<file path="config.mk">
export PLATFORM = ihp-sg13g2
export DESIGN_NAME = ntt_mem_scheduler
export DESIGN_NICKNAME = d
export VERILOG_FILES = /design/src/rtl/ntt_pkg.sv /design/src/rtl/ntt_wr_delay.sv /design/src/rtl/ntt_mem_scheduler.sv
export SDC_FILE = /design/constraint.sdc
export NUM_CORES = 1
export LEC_CHECK = 0
export ABC_AREA = 1
export BUFFER_PORTS_ARGS = -buffer_cell sg13g2_buf_2
export CAP_MARGIN = 20
export CORE_ASPECT_RATIO = 1.25
export CORE_UTILIZATION = 52
export DETAILED_ROUTE_END_ITERATION = 8
export PLACE_DENSITY = 0.88
export SLEW_MARGIN = 20
export SYNTH_ARGS = -nofsm -noshare
export SYNTH_HDL_FRONTEND = slang
export SYNTH_SLANG_ARGS = --single-unit
</file>
<file path="constraint.sdc">
create_clock -name clk -period 3.9 [get_ports clk]
set_input_delay 0.975 -clock clk [delete_from_list [all_inputs] [get_ports clk]]
set_output_delay 0.975 -clock clk [all_outputs]
set_load 0.05 [all_outputs]
</file>
<file path="src/rtl/ntt_pkg.sv">
// Shared definitions for the NTT memory scheduler: widths, state encoding and
// the butterfly half-span / group helpers.
package ntt_pkg;

  localparam int NTT_ADDR_W = 12;
  localparam int NTT_LOG_N  = 11;

  typedef enum logic [1:0] {
    ST_IDLE  = 2'd0,
    ST_READ  = 2'd1,
    ST_DRAIN = 2'd2,
    ST_DONE  = 2'd3
  } ntt_state_t;

  // Distance between the two operands of a butterfly in stage s.
  function automatic logic [31:0] half_of(input int log_n, input int s);
    return 32'd1 << (log_n - 1 - s);
  endfunction

  // Butterfly group that index k belongs to in stage s.
  function automatic logic [31:0] group_of(input int log_n, input int s, input logic [31:0] k);
    return k >> (log_n - 1 - s);
  endfunction

endpackage

</file>
<file path="src/rtl/ntt_wr_delay.sv">
// Fixed-depth shift register that turns a read issue into the matching
// write-back issue; cleared asynchronously so pending writes die on reset.
module ntt_wr_delay #(
  parameter int DEPTH = 6,
  parameter int WIDTH = 25
) (
  input  logic             clk,
  input  logic             rst,
  input  logic [WIDTH-1:0] d,
  output logic [WIDTH-1:0] q
);

  logic [WIDTH-1:0] pipe [DEPTH];

  always_ff @(posedge clk or posedge rst) begin
    if (rst) begin
      for (int i = 0; i < DEPTH; i++) pipe[i] <= '0;
    end else begin
      pipe[0] <= d;
      for (int i = 1; i < DEPTH; i++) pipe[i] <= pipe[i-1];
    end
  end

  assign q = pipe[DEPTH-1];

endmodule

</file>
<file path="src/rtl/ntt_mem_scheduler.sv">
// In-place radix-2 NTT address sequencer: issues butterfly read pairs and
// twiddle indices, replays them as write-backs BF_LAT cycles later.
//
//  state | meaning
//  IDLE  | waiting for start
//  READ  | one butterfly read per cycle, k = 0 .. N/2-1
//  DRAIN | BF_LAT idle cycles so the stage's writes land before the next reads
//  DONE  | one-cycle done pulse
module ntt_mem_scheduler
  import ntt_pkg::*;
#(
  parameter int LOG_N  = NTT_LOG_N,
  parameter int BF_LAT = 6,
  parameter int ADDR_W = NTT_ADDR_W
) (
  input  logic              clk,
  input  logic              rst,
  input  logic              start,
  output logic              busy,
  output logic              done,
  output logic [3:0]        stage,
  output logic              rd_en,
  output logic [ADDR_W-1:0] rd_addr_a,
  output logic [ADDR_W-1:0] rd_addr_b,
  output logic [ADDR_W-1:0] tw_idx,
  output logic              wr_en,
  output logic [ADDR_W-1:0] wr_addr_a,
  output logic [ADDR_W-1:0] wr_addr_b
);

  localparam int DW = $clog2(BF_LAT);
  localparam int WD = 1 + 2 * ADDR_W;
  localparam logic [ADDR_W-1:0] K_LAST = ADDR_W'((1 << (LOG_N - 1)) - 1);
  localparam logic [3:0]        S_LAST = 4'(LOG_N - 1);
  localparam logic [DW-1:0]     D_LOAD = DW'(BF_LAT - 1);

  ntt_state_t        state, state_nx;
  logic [3:0]        s, s_nx;
  logic [ADDR_W-1:0] k, k_nx;
  logic [DW-1:0]     dcnt, dcnt_nx;
  logic [ADDR_W-1:0] half, grp, a_addr;
  logic [WD-1:0]     wr_q;

  always_ff @(posedge clk or posedge rst) begin
    if (rst) begin
      state <= ST_IDLE;
      s     <= '0;
      k     <= '0;
      dcnt  <= '0;
    end else begin
      state <= state_nx;
      s     <= s_nx;
      k     <= k_nx;
      dcnt  <= dcnt_nx;
    end
  end

  always_comb begin
    state_nx = state;
    s_nx     = s;
    k_nx     = k;
    dcnt_nx  = dcnt;
    unique case (state)
      ST_IDLE: begin
        if (start) begin
          state_nx = ST_READ;
          s_nx     = '0;
          k_nx     = '0;
        end
      end
      ST_READ: begin
        if (k == K_LAST) begin
          state_nx = ST_DRAIN;
          dcnt_nx  = D_LOAD;
        end else begin
          k_nx = k + 1'b1;
        end
      end
      ST_DRAIN: begin
        if (dcnt == '0) begin
          if (s == S_LAST) begin
            state_nx = ST_DONE;
          end else begin
            state_nx = ST_READ;
            s_nx     = s + 1'b1;
            k_nx     = '0;
          end
        end else begin
          dcnt_nx = dcnt - 1'b1;
        end
      end
      ST_DONE: begin
        state_nx = ST_IDLE;
        s_nx     = '0;
        k_nx     = '0;
      end
      default: state_nx = ST_IDLE;
    endcase
  end

  assign half   = ADDR_W'(half_of(LOG_N, int'(s)));
  assign grp    = ADDR_W'(group_of(LOG_N, int'(s), 32'(k)));
  assign a_addr = (grp << (LOG_N - int'(s))) | (k & (half - 1'b1));

  assign rd_en     = (state == ST_READ);
  assign busy      = (state == ST_READ) || (state == ST_DRAIN);
  assign done      = (state == ST_DONE);
  assign stage     = busy ? s : 4'd0;
  assign rd_addr_a = rd_en ? a_addr : '0;
  assign rd_addr_b = rd_en ? (a_addr | half) : '0;
  assign tw_idx    = rd_en ? ((ADDR_W'(1) << s) + grp) : '0;

  ntt_wr_delay #(
    .DEPTH (BF_LAT),
    .WIDTH (WD)
  ) u_wr_delay (
    .clk (clk),
    .rst (rst),
    .d   ({rd_en, rd_addr_a, rd_addr_b}),
    .q   (wr_q)
  );

  assign {wr_en, wr_addr_a, wr_addr_b} = wr_q;

  // Operands differ in exactly one bit, so each pair spans both RAM banks.
  always_ff @(posedge clk) begin
    if (!rst && rd_en) begin
      assert (((rd_addr_a ^ rd_addr_b) == half) && $onehot(half))
        else $error("bank invariant violated: a=%0d b=%0d", rd_addr_a, rd_addr_b);
    end
  end

endmodule

</file>
==> results of run 1 <==
final cells by class:
class                           instances  area [µm²]  area share, %
Sequential cell                       165        8080           56.1
Multi-Input combinational cell        385        3470           24.1
Clock buffer                           49        1500           10.4
Timing Repair Buffer                  121        1010           6.98
Inverter                               55         328           2.28
Clock inverter                          5        27.2          0.189
state kept, by name (all words and copies together), names as in the netlist:
name and flops:
dcnt 3, k 12, u_wr_delay.q 24, state 2, u_wr_delay.pipe 120, s 4
repair_timing:
item | 4_1_cts | 5_1_grt
setup endpoints to repair | 0 | 1
gates resized for setup | 0 | 0
setup buffers | 0 | 2
power by group through the flow:
stage	sequential (mW)	combinational [mW]	clock (mW)
2_1_floorplan	2.78	0.666	0
3_3_place_gp	2.78	0.885	0
3_5_place_dp	2.79	0.893	0
4_1_cts	2.77	0.900	1.78
5_1_grt	2.78	0.978	1.86
6_report	2.76	0.908	1.75
through the flow:
stage | cells | area [µm²] | power (mW) | hold slack [ns]
after global routing | 780 | 14400 | 5.62 | 0.0896
after detailed placement | 724 | 12900 | 3.68 | 0.184
final | 780 | 14400 | 5.42 | 0.171
after floorplan | 653 | 12300 | 3.45 | 0.184
after CTS | 778 | 14400 | 5.44 | 0.175
after global placement | 724 | 12900 | 3.66 | 0.184
synthesized netlist by cell type (2+ instances only):
master / instances
buf_1: 35
nor3_1: 23
and2_1: 3
inv_2: 9
o21ai_1: 24
nand3_1: 74
inv_1: 44
nand4_1: 4
nor3_2: 2
xnor2_1: 4
a21oi_2: 4
buf_2: 6
buf_4: 2
nand2_2: 34
nor2_1: 59
nor4_1: 2
nand2_1: 73
nor2b_2: 4
a21o_1: 2
nor2b_1: 7
nor2_2: 22
nand2b_1: 5
inv_4: 2
a21oi_1: 32
dfrbpq_1: 165
buf_8: 5
cells by family after synthesis:
| kind of cell | after synthesis | share of synthesized area, % |
|---|---|---|
| flip-flops | 165 | 65.5 |
| AND/OR/NAND/NOR | 316 | 22.5 |
| XOR/XNOR | 5 | 0.588 |
| buffers and inverters | 103 | 6.34 |
| AO/OA/AOI/OAI | 64 | 5.00 |
layer usage:
layer	vias up	GRT usage, %	wire length [µm]
Metal1	2488	-	-
Metal2	2066	21.6	10900
Metal3	238	10.1	7460
Metal4	2	0.426	1760
Metal5	-	0	7
path summary, 6_finish.rpt:
path                                                 from                             end  cells after the start  slack [ns]
max in group asynchronous                             rst  u_wr_delay.pipe[128]$_DFF_PP0_                      5        2.28
hold reg to reg            u_wr_delay.pipe[128]$_DFF_PP0_  u_wr_delay.pipe[103]$_DFF_PP0_                      0        0.17
min in group asynchronous                             rst   u_wr_delay.pipe[39]$_DFF_PP0_                      2        0.85
setup reg to reg                         s[0]$_DFFE_PP0P_  u_wr_delay.pipe[130]$_DFF_PP0_                     18        1.68
setup / recovery                         s[1]$_DFFE_PP0P_                    rd_addr_b[7]                     18        0.32
hold / removal             u_wr_delay.pipe[128]$_DFF_PP0_  u_wr_delay.pipe[103]$_DFF_PP0_                      0        0.17
==> impl_metrics.json, run 1 <==
{
  "status": "finished with violations",
  "violations": "fanout limit",
  "slowest_stage": "buf_1",
  "hold_viol": 0,
  "power_frac_comb_pct": 16.7,
  "setup_slack_ns": 0.319,
  "pwr-share-clk_pct": 32.3,
  "nFillCells": 1130,
  "p_sw_mw": 1.24,
  "routed_wirelength_um": 20200,
  "synth_area_mm2": 0.0123,
  "detailroute.via_count": 4794,
  "htreeDepth": 5,
  "clk_latency_ns": 0.38,
  "max_cap_violations": 0,
  "grt_pass1_wl_um": 31300,
  "die_w_um": 173,
  "critPathTopFamily": "simple AND/OR/NAND/NOR gates",
  "yosys-top-cells-area": "dfrbpq_1, nand3_1, nand2_1, nor2_1, nand2_2",
  "path_buf_inv": 5,
  "period_needed_ns": 3.58,
  "io_pins": 71,
  "power.leakage_nw": 663,
  "yosysUniqueCellTypes": 33,
  "fp.coreArea_mm2": 0.0234,
  "ir_drop_v": 0.00586,
  "powerDensity_mw_per_mm2": 376,
  "avgSynthCellArea_um2": 18.9,
  "switching_share_pct": 22.9,
  "vias_per_cell": 6.15,
  "cp-end-kind": "output pin",
  "path_class": "flip-flop to output pin",
  "setup_viol": 0,
  "die_area_mm2": 0.0358,
  "slew_headroom_pct": 85.8,
  "port_buffers": 70,
  "yosys.area.top_type": "dfrbpq_1",
  "p_int_mw": 4.18,
  "max_stage_delay_ns": 0.24,
  "ys_seq_elements": 165,
  "start_kind": "flip-flop",
  "drc": 0,
  "die_h_um": 207,
  "cts_tree": "built",
  "final_common_cell": "dfrbpq_1",
  "worstPathMaxFanout": 8,
  "worst-endpoint-arrival_ns": 2.61,
  "fmax_mhz": 279,
  "synth_nets": 656,
  "rsz0062_at_grt": "no",
  "grt_pass1_vias": 4593,
  "post-route-util_pct": 61.8,
  "synth_cells": 653,
  "detail_route.first_pass.iterations": 4,
  "finalMaxSlewViolations": 0,
  "yosys_warnings": 1,
  "antenna_found_initial": 0,
  "root_buffer": "buf_8",
  "place.gp.congestion": 0.591,
  "cp_data_required_time_ns": 2.92,
  "final.setup_skew_ns": 0.0306,
  "drt_iter0_drc": 397,
  "drv_fanout": 1,
  "area_growth_pct": 16.9,
  "start_util_pct": 52.8,
  "fin_crit_sh_pct": 91.8,
  "track_usage_pct": 7.73,
  "antenna_cells": 0,
  "layout_common_cells": "dfrbpq_1, nand3_1, nand2_1",
  "grt_max_degree": 17,
  "synth-seq-area-share_pct": 65.5,
  "yosys.area.top_type_share_pct": 65.5,
  "tightest_slew_ns": 0.356,
  "cts_buffers": 49,
  "hold_class": "flip-flop to flip-flop",
  "place_ws_ns": 0.698,
  "drive_gt1_share_pct": 25.5,
  "grt_overflow": 0,
  "dp_hpwl_um": 15200,
  "crit_chain": "buf_1 > nor2_2 > nor2_2 > buf_1 > buf_1 > inv_1 > nand3_1 > nand2_2 > o21ai_1 > nand3_1 > nand3_1 > nand2_1 > nor2b_2 > nor2_2 > nand2_1 > nor2_1 > nor2_1 > buf_2",
  "cts_hold_buf": 0,
  "path_clk_slew_ns": 0.03,
  "postRouteAntennaNets": 0,
  "row_count": 45,
  "yosys_most_used_dff": "dfrbpq_1",
  "seqPwrFrac_pct": 51.0,
  "num-nets-final": 780,
  "clk_path_buf_depth": 3,
  "fin_setup_tns_ns": 0,
  "well_tap_count": 0,
  "clock-sinks": 165,
  "detail_route.wl_per_cell_um": 25.8
}
Note: power is estimated with default switching activity, not from simulation.
==> inputs of run 2 (changes only) <==
--- a/config.mk
+++ b/config.mk
@@ -10,8 +10,10 @@
 export CAP_MARGIN = 20
 export CORE_ASPECT_RATIO = 1.25
 export CORE_UTILIZATION = 52
+export CTS_BUF_LIST = sg13g2_buf_16
 export DETAILED_ROUTE_END_ITERATION = 8
 export PLACE_DENSITY = 0.88
+export SETUP_SLACK_MARGIN = 0.2
 export SLEW_MARGIN = 20
 export SYNTH_ARGS = -nofsm -noshare
 export SYNTH_HDL_FRONTEND = slang
==> impl_metrics.json, run 2 (synthesized netlist as in run 1, its figures left out) <==
{
  "status": "finished with violations",
  "violations": "fanout limit",
  "final_common_cell": "dfrbpq_1",
  "vias_per_cell": 6.19,
  "worstPathMaxFanout": 7,
  "final.setup_skew_ns": 0.0151,
  "cts_hold_buf": 0,
  "drt_iter0_drc": 390,
  "layout_common_cells": "dfrbpq_1, nand3_1, nand2_1",
  "rsz0062_at_grt": "yes",
  "place_area_mm2": 0.0129,
  "root_buffer": "buf_16",
  "well_tap_count": 0,
  "grt_max_degree": 17,
  "setup_viol": 0,
  "die_area_mm2": 0.0358,
  "power.leakage_nw": 646,
  "io_pins": 71,
  "fin_setup_tns_ns": 0,
  "final_area_mm2": 0.0151,
  "htreeDepth": 5,
  "place.gp.congestion": 0.591,
  "routed_wirelength_um": 20500,
  "clk_latency_ns": 0.29,
  "fin_crit_sh_pct": 90.5,
  "path_clk_slew_ns": 0.02,
  "setup_slack_ns": 0.370,
  "cp-end-kind": "output pin",
  "timing.hold.ws_ns": 0.175,
  "fin_cells": 781,
  "grt_overflow": 0,
  "regArea_mm2": 0.00808,
  "port_buffers": 70,
  "die_w_um": 173,
  "track_usage_pct": 7.87,
  "postRouteAntennaNets": 0,
  "critPathLaunch": "s[0]$_DFFE_PP0P_",
  "period_needed_ns": 3.53,
  "drive_gt1_share_pct": 25.5,
  "finalMaxSlewViolations": 0,
  "start_util_pct": 52.8,
  "max_cap_violations": 0,
  "largest-register": "u_wr_delay.pipe",
  "min-delay-start": "u_wr_delay.pipe[81]$_DFF_PP0_",
  "die_h_um": 207,
  "drc": 0,
  "drv_fanout": 1,
  "cp_data_required_time_ns": 2.92,
  "largest_register_ff_count": 120,
  "clock-sinks": 165,
  "dp_hpwl_um": 15200,
  "start_kind": "flip-flop",
  "grt_pass1_vias": 4661,
  "cts_tree": "built",
  "fp.coreArea_mm2": 0.0234,
  "ir_drop_v": 0.0161,
  "detail_route.wl_per_cell_um": 26.2,
  "detail_route.first_pass.iterations": 4,
  "slew_headroom_pct": 85.5,
  "hold_class": "flip-flop to flip-flop",
  "path_class": "flip-flop to output pin",
  "area_growth_pct": 22.8,
  "fmax_mhz": 283,
  "tightest_slew_ns": 0.363,
  "place_ws_ns": 0.698,
  "worstReg2RegStart": "s[0]$_DFFE_PP0P_",
  "nFillCells": 1049,
  "place_inst": 724,
  "grt_pass1_wl_um": 31800,
  "powerDensity_mw_per_mm2": 405,
  "detailroute.via_count": 4834,
  "row_count": 45,
  "multi_input_area_mm2": 0.00347,
  "worst-endpoint-arrival_ns": 2.56,
  "finalPower_mw": 6.14,
  "antenna_cells": 0,
  "cts_buffers": 49,
  "antenna_found_initial": 0,
  "clk_path_buf_depth": 3,
  "hold_viol": 0,
  "num-nets-final": 781,
  "post-route-util_pct": 64.9
}
==> run 2: cell types whose count changed in the layout (fill, tap and decap cells not counted), sizes merged <==
cell  previous run  this run
buf            170       171
==> run 2: report_power, final <==
group	switching, mW	internal [mW]	total [mW]
clock network	0.637	1.82	2.46
registers	0.0465	2.72	2.77
logic	0.671	0.241	0.912
==> run 2: per-layer routing <==
layer | up-vias | track usage (%) | wire length (µm)
Metal4 | 11 | 0.476 | 1640
Metal1 | 2485 | - | -
Metal5 | - | 0 | 43
Metal2 | 2107 | 22.1 | 11300
Metal3 | 231 | 10.2 | 7500
==> run 2: cell type report <==
cell class              count  share of cell area (%)
flip-flops and latches    165                    53.4
clock buffers              49                    14.7
multi-input cells         385                    22.9
inverters                  55                    2.17
clock inverters             5                   0.180
repair buffers            122                    6.70
==> run 2: worst paths after layout <==
kind | endpoint | cells past startpoint | slack, ns
worst min-delay path | u_wr_delay.pipe[56]$_DFF_PP0_ | 0 | 0.18
min in group asynchronous | u_wr_delay.pipe[39]$_DFF_PP0_ | 2 | 0.94
worst max register to register | u_wr_delay.pipe[133]$_DFF_PP0_ | 19 | 1.67
max in group asynchronous | u_wr_delay.pipe[128]$_DFF_PP0_ | 5 | 2.20
worst min register to register | u_wr_delay.pipe[56]$_DFF_PP0_ | 0 | 0.18
worst max-delay path | tw_idx[7] | 18 | 0.37
==> run 2: what timing repair did <==
item	in CTS	in global routing
setup buffers	0	3
endpoints found under the setup margin	0	11
resized for setup	0	0
==> run 2: worst max-delay path, stage by stage (launching register included) <==
cell and delay [ns]:
dfrbpq_1 0.21, buf_1 0.15, nand2_2 0.07, nand2_2 0.07
nand2_2 0.11, buf_1 0.15, buf_1 0.17, nand3_1 0.10
nand2_1 0.09, o21ai_1 0.13, buf_1 0.10, nand2_2 0.04
nand3_1 0.19, nor2_2 0.11, nand2_2 0.07, nand2_2 0.05
nand2_2 0.06, a221oi_1 0.21, buf_2 0.21
==> inputs of run 3 (changes only) <==
--- a/config.mk
+++ b/config.mk
@@ -9,10 +9,10 @@
 export BUFFER_PORTS_ARGS = -buffer_cell sg13g2_buf_2
 export CAP_MARGIN = 20
 export CORE_ASPECT_RATIO = 1.25
-export CORE_UTILIZATION = 52
+export CORE_UTILIZATION = 60
 export CTS_BUF_LIST = sg13g2_buf_16
 export DETAILED_ROUTE_END_ITERATION = 8
-export PLACE_DENSITY = 0.88
+export PLACE_DENSITY = 0.95
 export SETUP_SLACK_MARGIN = 0.2
 export SLEW_MARGIN = 20
 export SYNTH_ARGS = -nofsm -noshare
==> constraint.sdc (replaced) <==
create_clock -name clk -period 4.2 [get_ports clk]
set_input_delay 0.63 -clock clk [delete_from_list [all_inputs] [get_ports clk]]
set_output_delay 0.63 -clock clk [all_outputs]
set_load 0.05 [all_outputs]
==> impl_metrics.json, run 3 (synthesized netlist as in run 1, its figures left out) <==
{
  "final_common_cell": "dfrbpq_1",
  "track_usage_pct": 11.2,
  "num-nets-final": 780,
  "min_to": "u_wr_delay.q[9]$_DFF_PP0_",
  "final.setup_skew_ns": 0.00590,
  "cts_setup_buffers": 0,
  "switching_share_pct": 23.4,
  "start_kind": "flip-flop",
  "place_area_mm2": 0.0129,
  "antenna_cells": 0,
  "drive_gt1_share_pct": 25.3,
  "die_h_um": 195,
  "cts_tree": "built",
  "area_growth_pct": 22.7,
  "detail_route.wl_per_cell_um": 33.6,
  "post-route-util_pct": 74.7,
  "cp_data_required_time_ns": 3.57,
  "crit_chain": "buf_1 > nor2_2 > nor2_2 > buf_1 > inv_1 > nand3_1 > nand2_2 > o21ai_1 > nand3_1 > nand3_1 > nand2_1 > nor2b_2 > nor2_2 > nand2_1 > nor2_1 > nor2_1 > buf_2",
  "die_area_mm2": 0.0319,
  "r2r_cells": 16,
  "ir_drop_v": 0.00301,
  "nFillCells": 645,
  "port_buffers": 70,
  "htreeDepth": 5,
  "period_needed_ns": 3.19,
  "die_w_um": 163,
  "finalMaxSlewViolations": 0,
  "detail_route.first_pass.iterations": 5,
  "clk_latency_ns": 0.28,
  "path_class": "flip-flop to output pin",
  "power_frac_comb_pct": 15.4,
  "cts_buffers": 49,
  "fmax_mhz": 314,
  "cts_hold_buf": 0,
  "worst-endpoint-arrival_ns": 2.56,
  "well_tap_count": 0,
  "hold_class": "flip-flop to flip-flop",
  "p_sw_mw": 1.36,
  "cp-end-kind": "output pin",
  "setup_viol": 0,
  "grt_pass1_wl_um": 40300,
  "min_path_cells": 0,
  "largest_register_ff_count": 120,
  "layout_common_cells": "dfrbpq_1, nand3_1, nand2_1",
  "routed_wirelength_um": 26200,
  "tightest_slew_ns": 0.358,
  "largest-register": "u_wr_delay.pipe",
  "place.gp.congestion": 0.606,
  "io_pins": 71,
  "r2r-end": "u_wr_delay.pipe[132]$_DFF_PP0_",
  "fp.coreArea_mm2": 0.0203,
  "critPathTopFamily": "simple AND/OR/NAND/NOR gates",
  "antenna_found_initial": 0,
  "post_cts_resized": 0,
  "drv_fanout": 1,
  "grt_max_degree": 17,
  "drt_iter0_drc": 660,
  "grt_overflow": 0,
  "reg2reg_setup_slack_ns": 1.96,
  "multi_input_area_mm2": 0.00347,
  "hold_viol": 0,
  "fin_crit_sh_pct": 75.9,
  "powerDensity_mw_per_mm2": 383,
  "path_buf_inv": 4,
  "root_buffer": "buf_16",
  "slew_headroom_pct": 85.7,
  "seqPwrFrac_pct": 44.6,
  "final_area_mm2": 0.0151,
  "path_clk_slew_ns": 0.02,
  "min-delay-start": "u_wr_delay.pipe[34]$_DFF_PP0_",
  "drc": 0,
  "pwr-share-clk_pct": 40.0,
  "vias_per_cell": 7.20,
  "regArea_mm2": 0.00808,
  "postRouteAntennaNets": 0,
  "start_util_pct": 60.9,
  "detailroute.via_count": 5613,
  "row_count": 42,
  "status": "finished with violations",
  "clk_path_buf_depth": 3,
  "grt_pass1_vias": 5374,
  "p_int_mw": 4.44,
  "power.leakage_nw": 486,
  "worstPathMaxFanout": 7,
  "rsz0062_at_grt": "no",
  "dp_hpwl_um": 16400,
  "slowest_stage": "nand3_1",
  "max_cap_violations": 0,
  "fin_setup_tns_ns": 0,
  "max_stage_delay_ns": 0.25,
  "violations": "fanout limit",
  "clock-sinks": 165,
  "worstReg2RegStart": "s[0]$_DFFE_PP0P_"
}
run 3: cell types whose count changed in the layout (fill, tap and decap cells not counted), sizes merged:
| cell | delta |
|---|---|
| buf | -1 |
run 3: power by group through the flow:
stage	registers (mW)	logic [mW]	clock network (mW)
2_1_floorplan	2.59	0.618	0
3_3_place_gp	2.58	0.814	0
3_5_place_dp	2.60	0.841	0
4_1_cts	2.59	0.871	2.33
5_1_grt	2.61	0.943	2.40
6_report	2.59	0.891	2.32
run 3: worst max-delay path by stage:
stage / startpoint / to / slack (ns) / depth (start not counted)
finish: s[0]$_DFFE_PP0P_ / rd_addr_b[7] / 1.01 / 17
global route: s[0]$_DFFE_PP0P_ / rd_addr_b[7] / 0.82 / 17
CTS: s[0]$_DFFE_PP0P_ / rd_addr_b[7] / 1.07 / 17
detailed placement: s[0]$_DFFE_PP0P_ / tw_idx[7] / 1.54 / 15
global placement: s[0]$_DFFE_PP0P_ / tw_idx[7] / 1.69 / 15
floorplan: rst / dcnt[0]$_DFFE_PP0P_ / 0.56 / 1
run 3: through the flow:
step / std cells / total power [mW] / setup WS, ns / hold slack, ns
floorplan: 653 / 3.21 / 0.556 / 0.184
global placement: 726 / 3.39 / 1.69 / 0.184
detailed placement: 726 / 3.44 / 1.54 / 0.184
CTS: 780 / 5.79 / 1.07 / 0.181
global route: 780 / 5.95 / 0.815 / 0.180
finish: 780 / 5.80 / 1.01 / 0.187
run 3: worst reg2reg max path: cells and delay by family (launching register included):
kind	cells	stage delay, ns
flops	1	0.22
compound gates	1	0.21
buf+inv	3	0.51
simple gates	12	1.15
run 3: cell type report:
class / instances / area share [%]
multi-input combinational: 385 / 22.9
clock inverter: 5 / 0.180
sequential: 165 / 53.4
timing repair buffer: 121 / 6.64
clock buffer: 49 / 14.7
inverter: 55 / 2.16
run 3: layer usage:
| layer | global-route usage [%] | routed length, µm | vias to the layer above |
|---|---|---|---|
| Metal1 | - | - | 2491 |
| Metal2 | 30.7 | 13200 | 2586 |
| Metal3 | 13.7 | 9410 | 509 |
| Metal4 | 2.11 | 3490 | 27 |
| Metal5 | 0 | 108 | - |
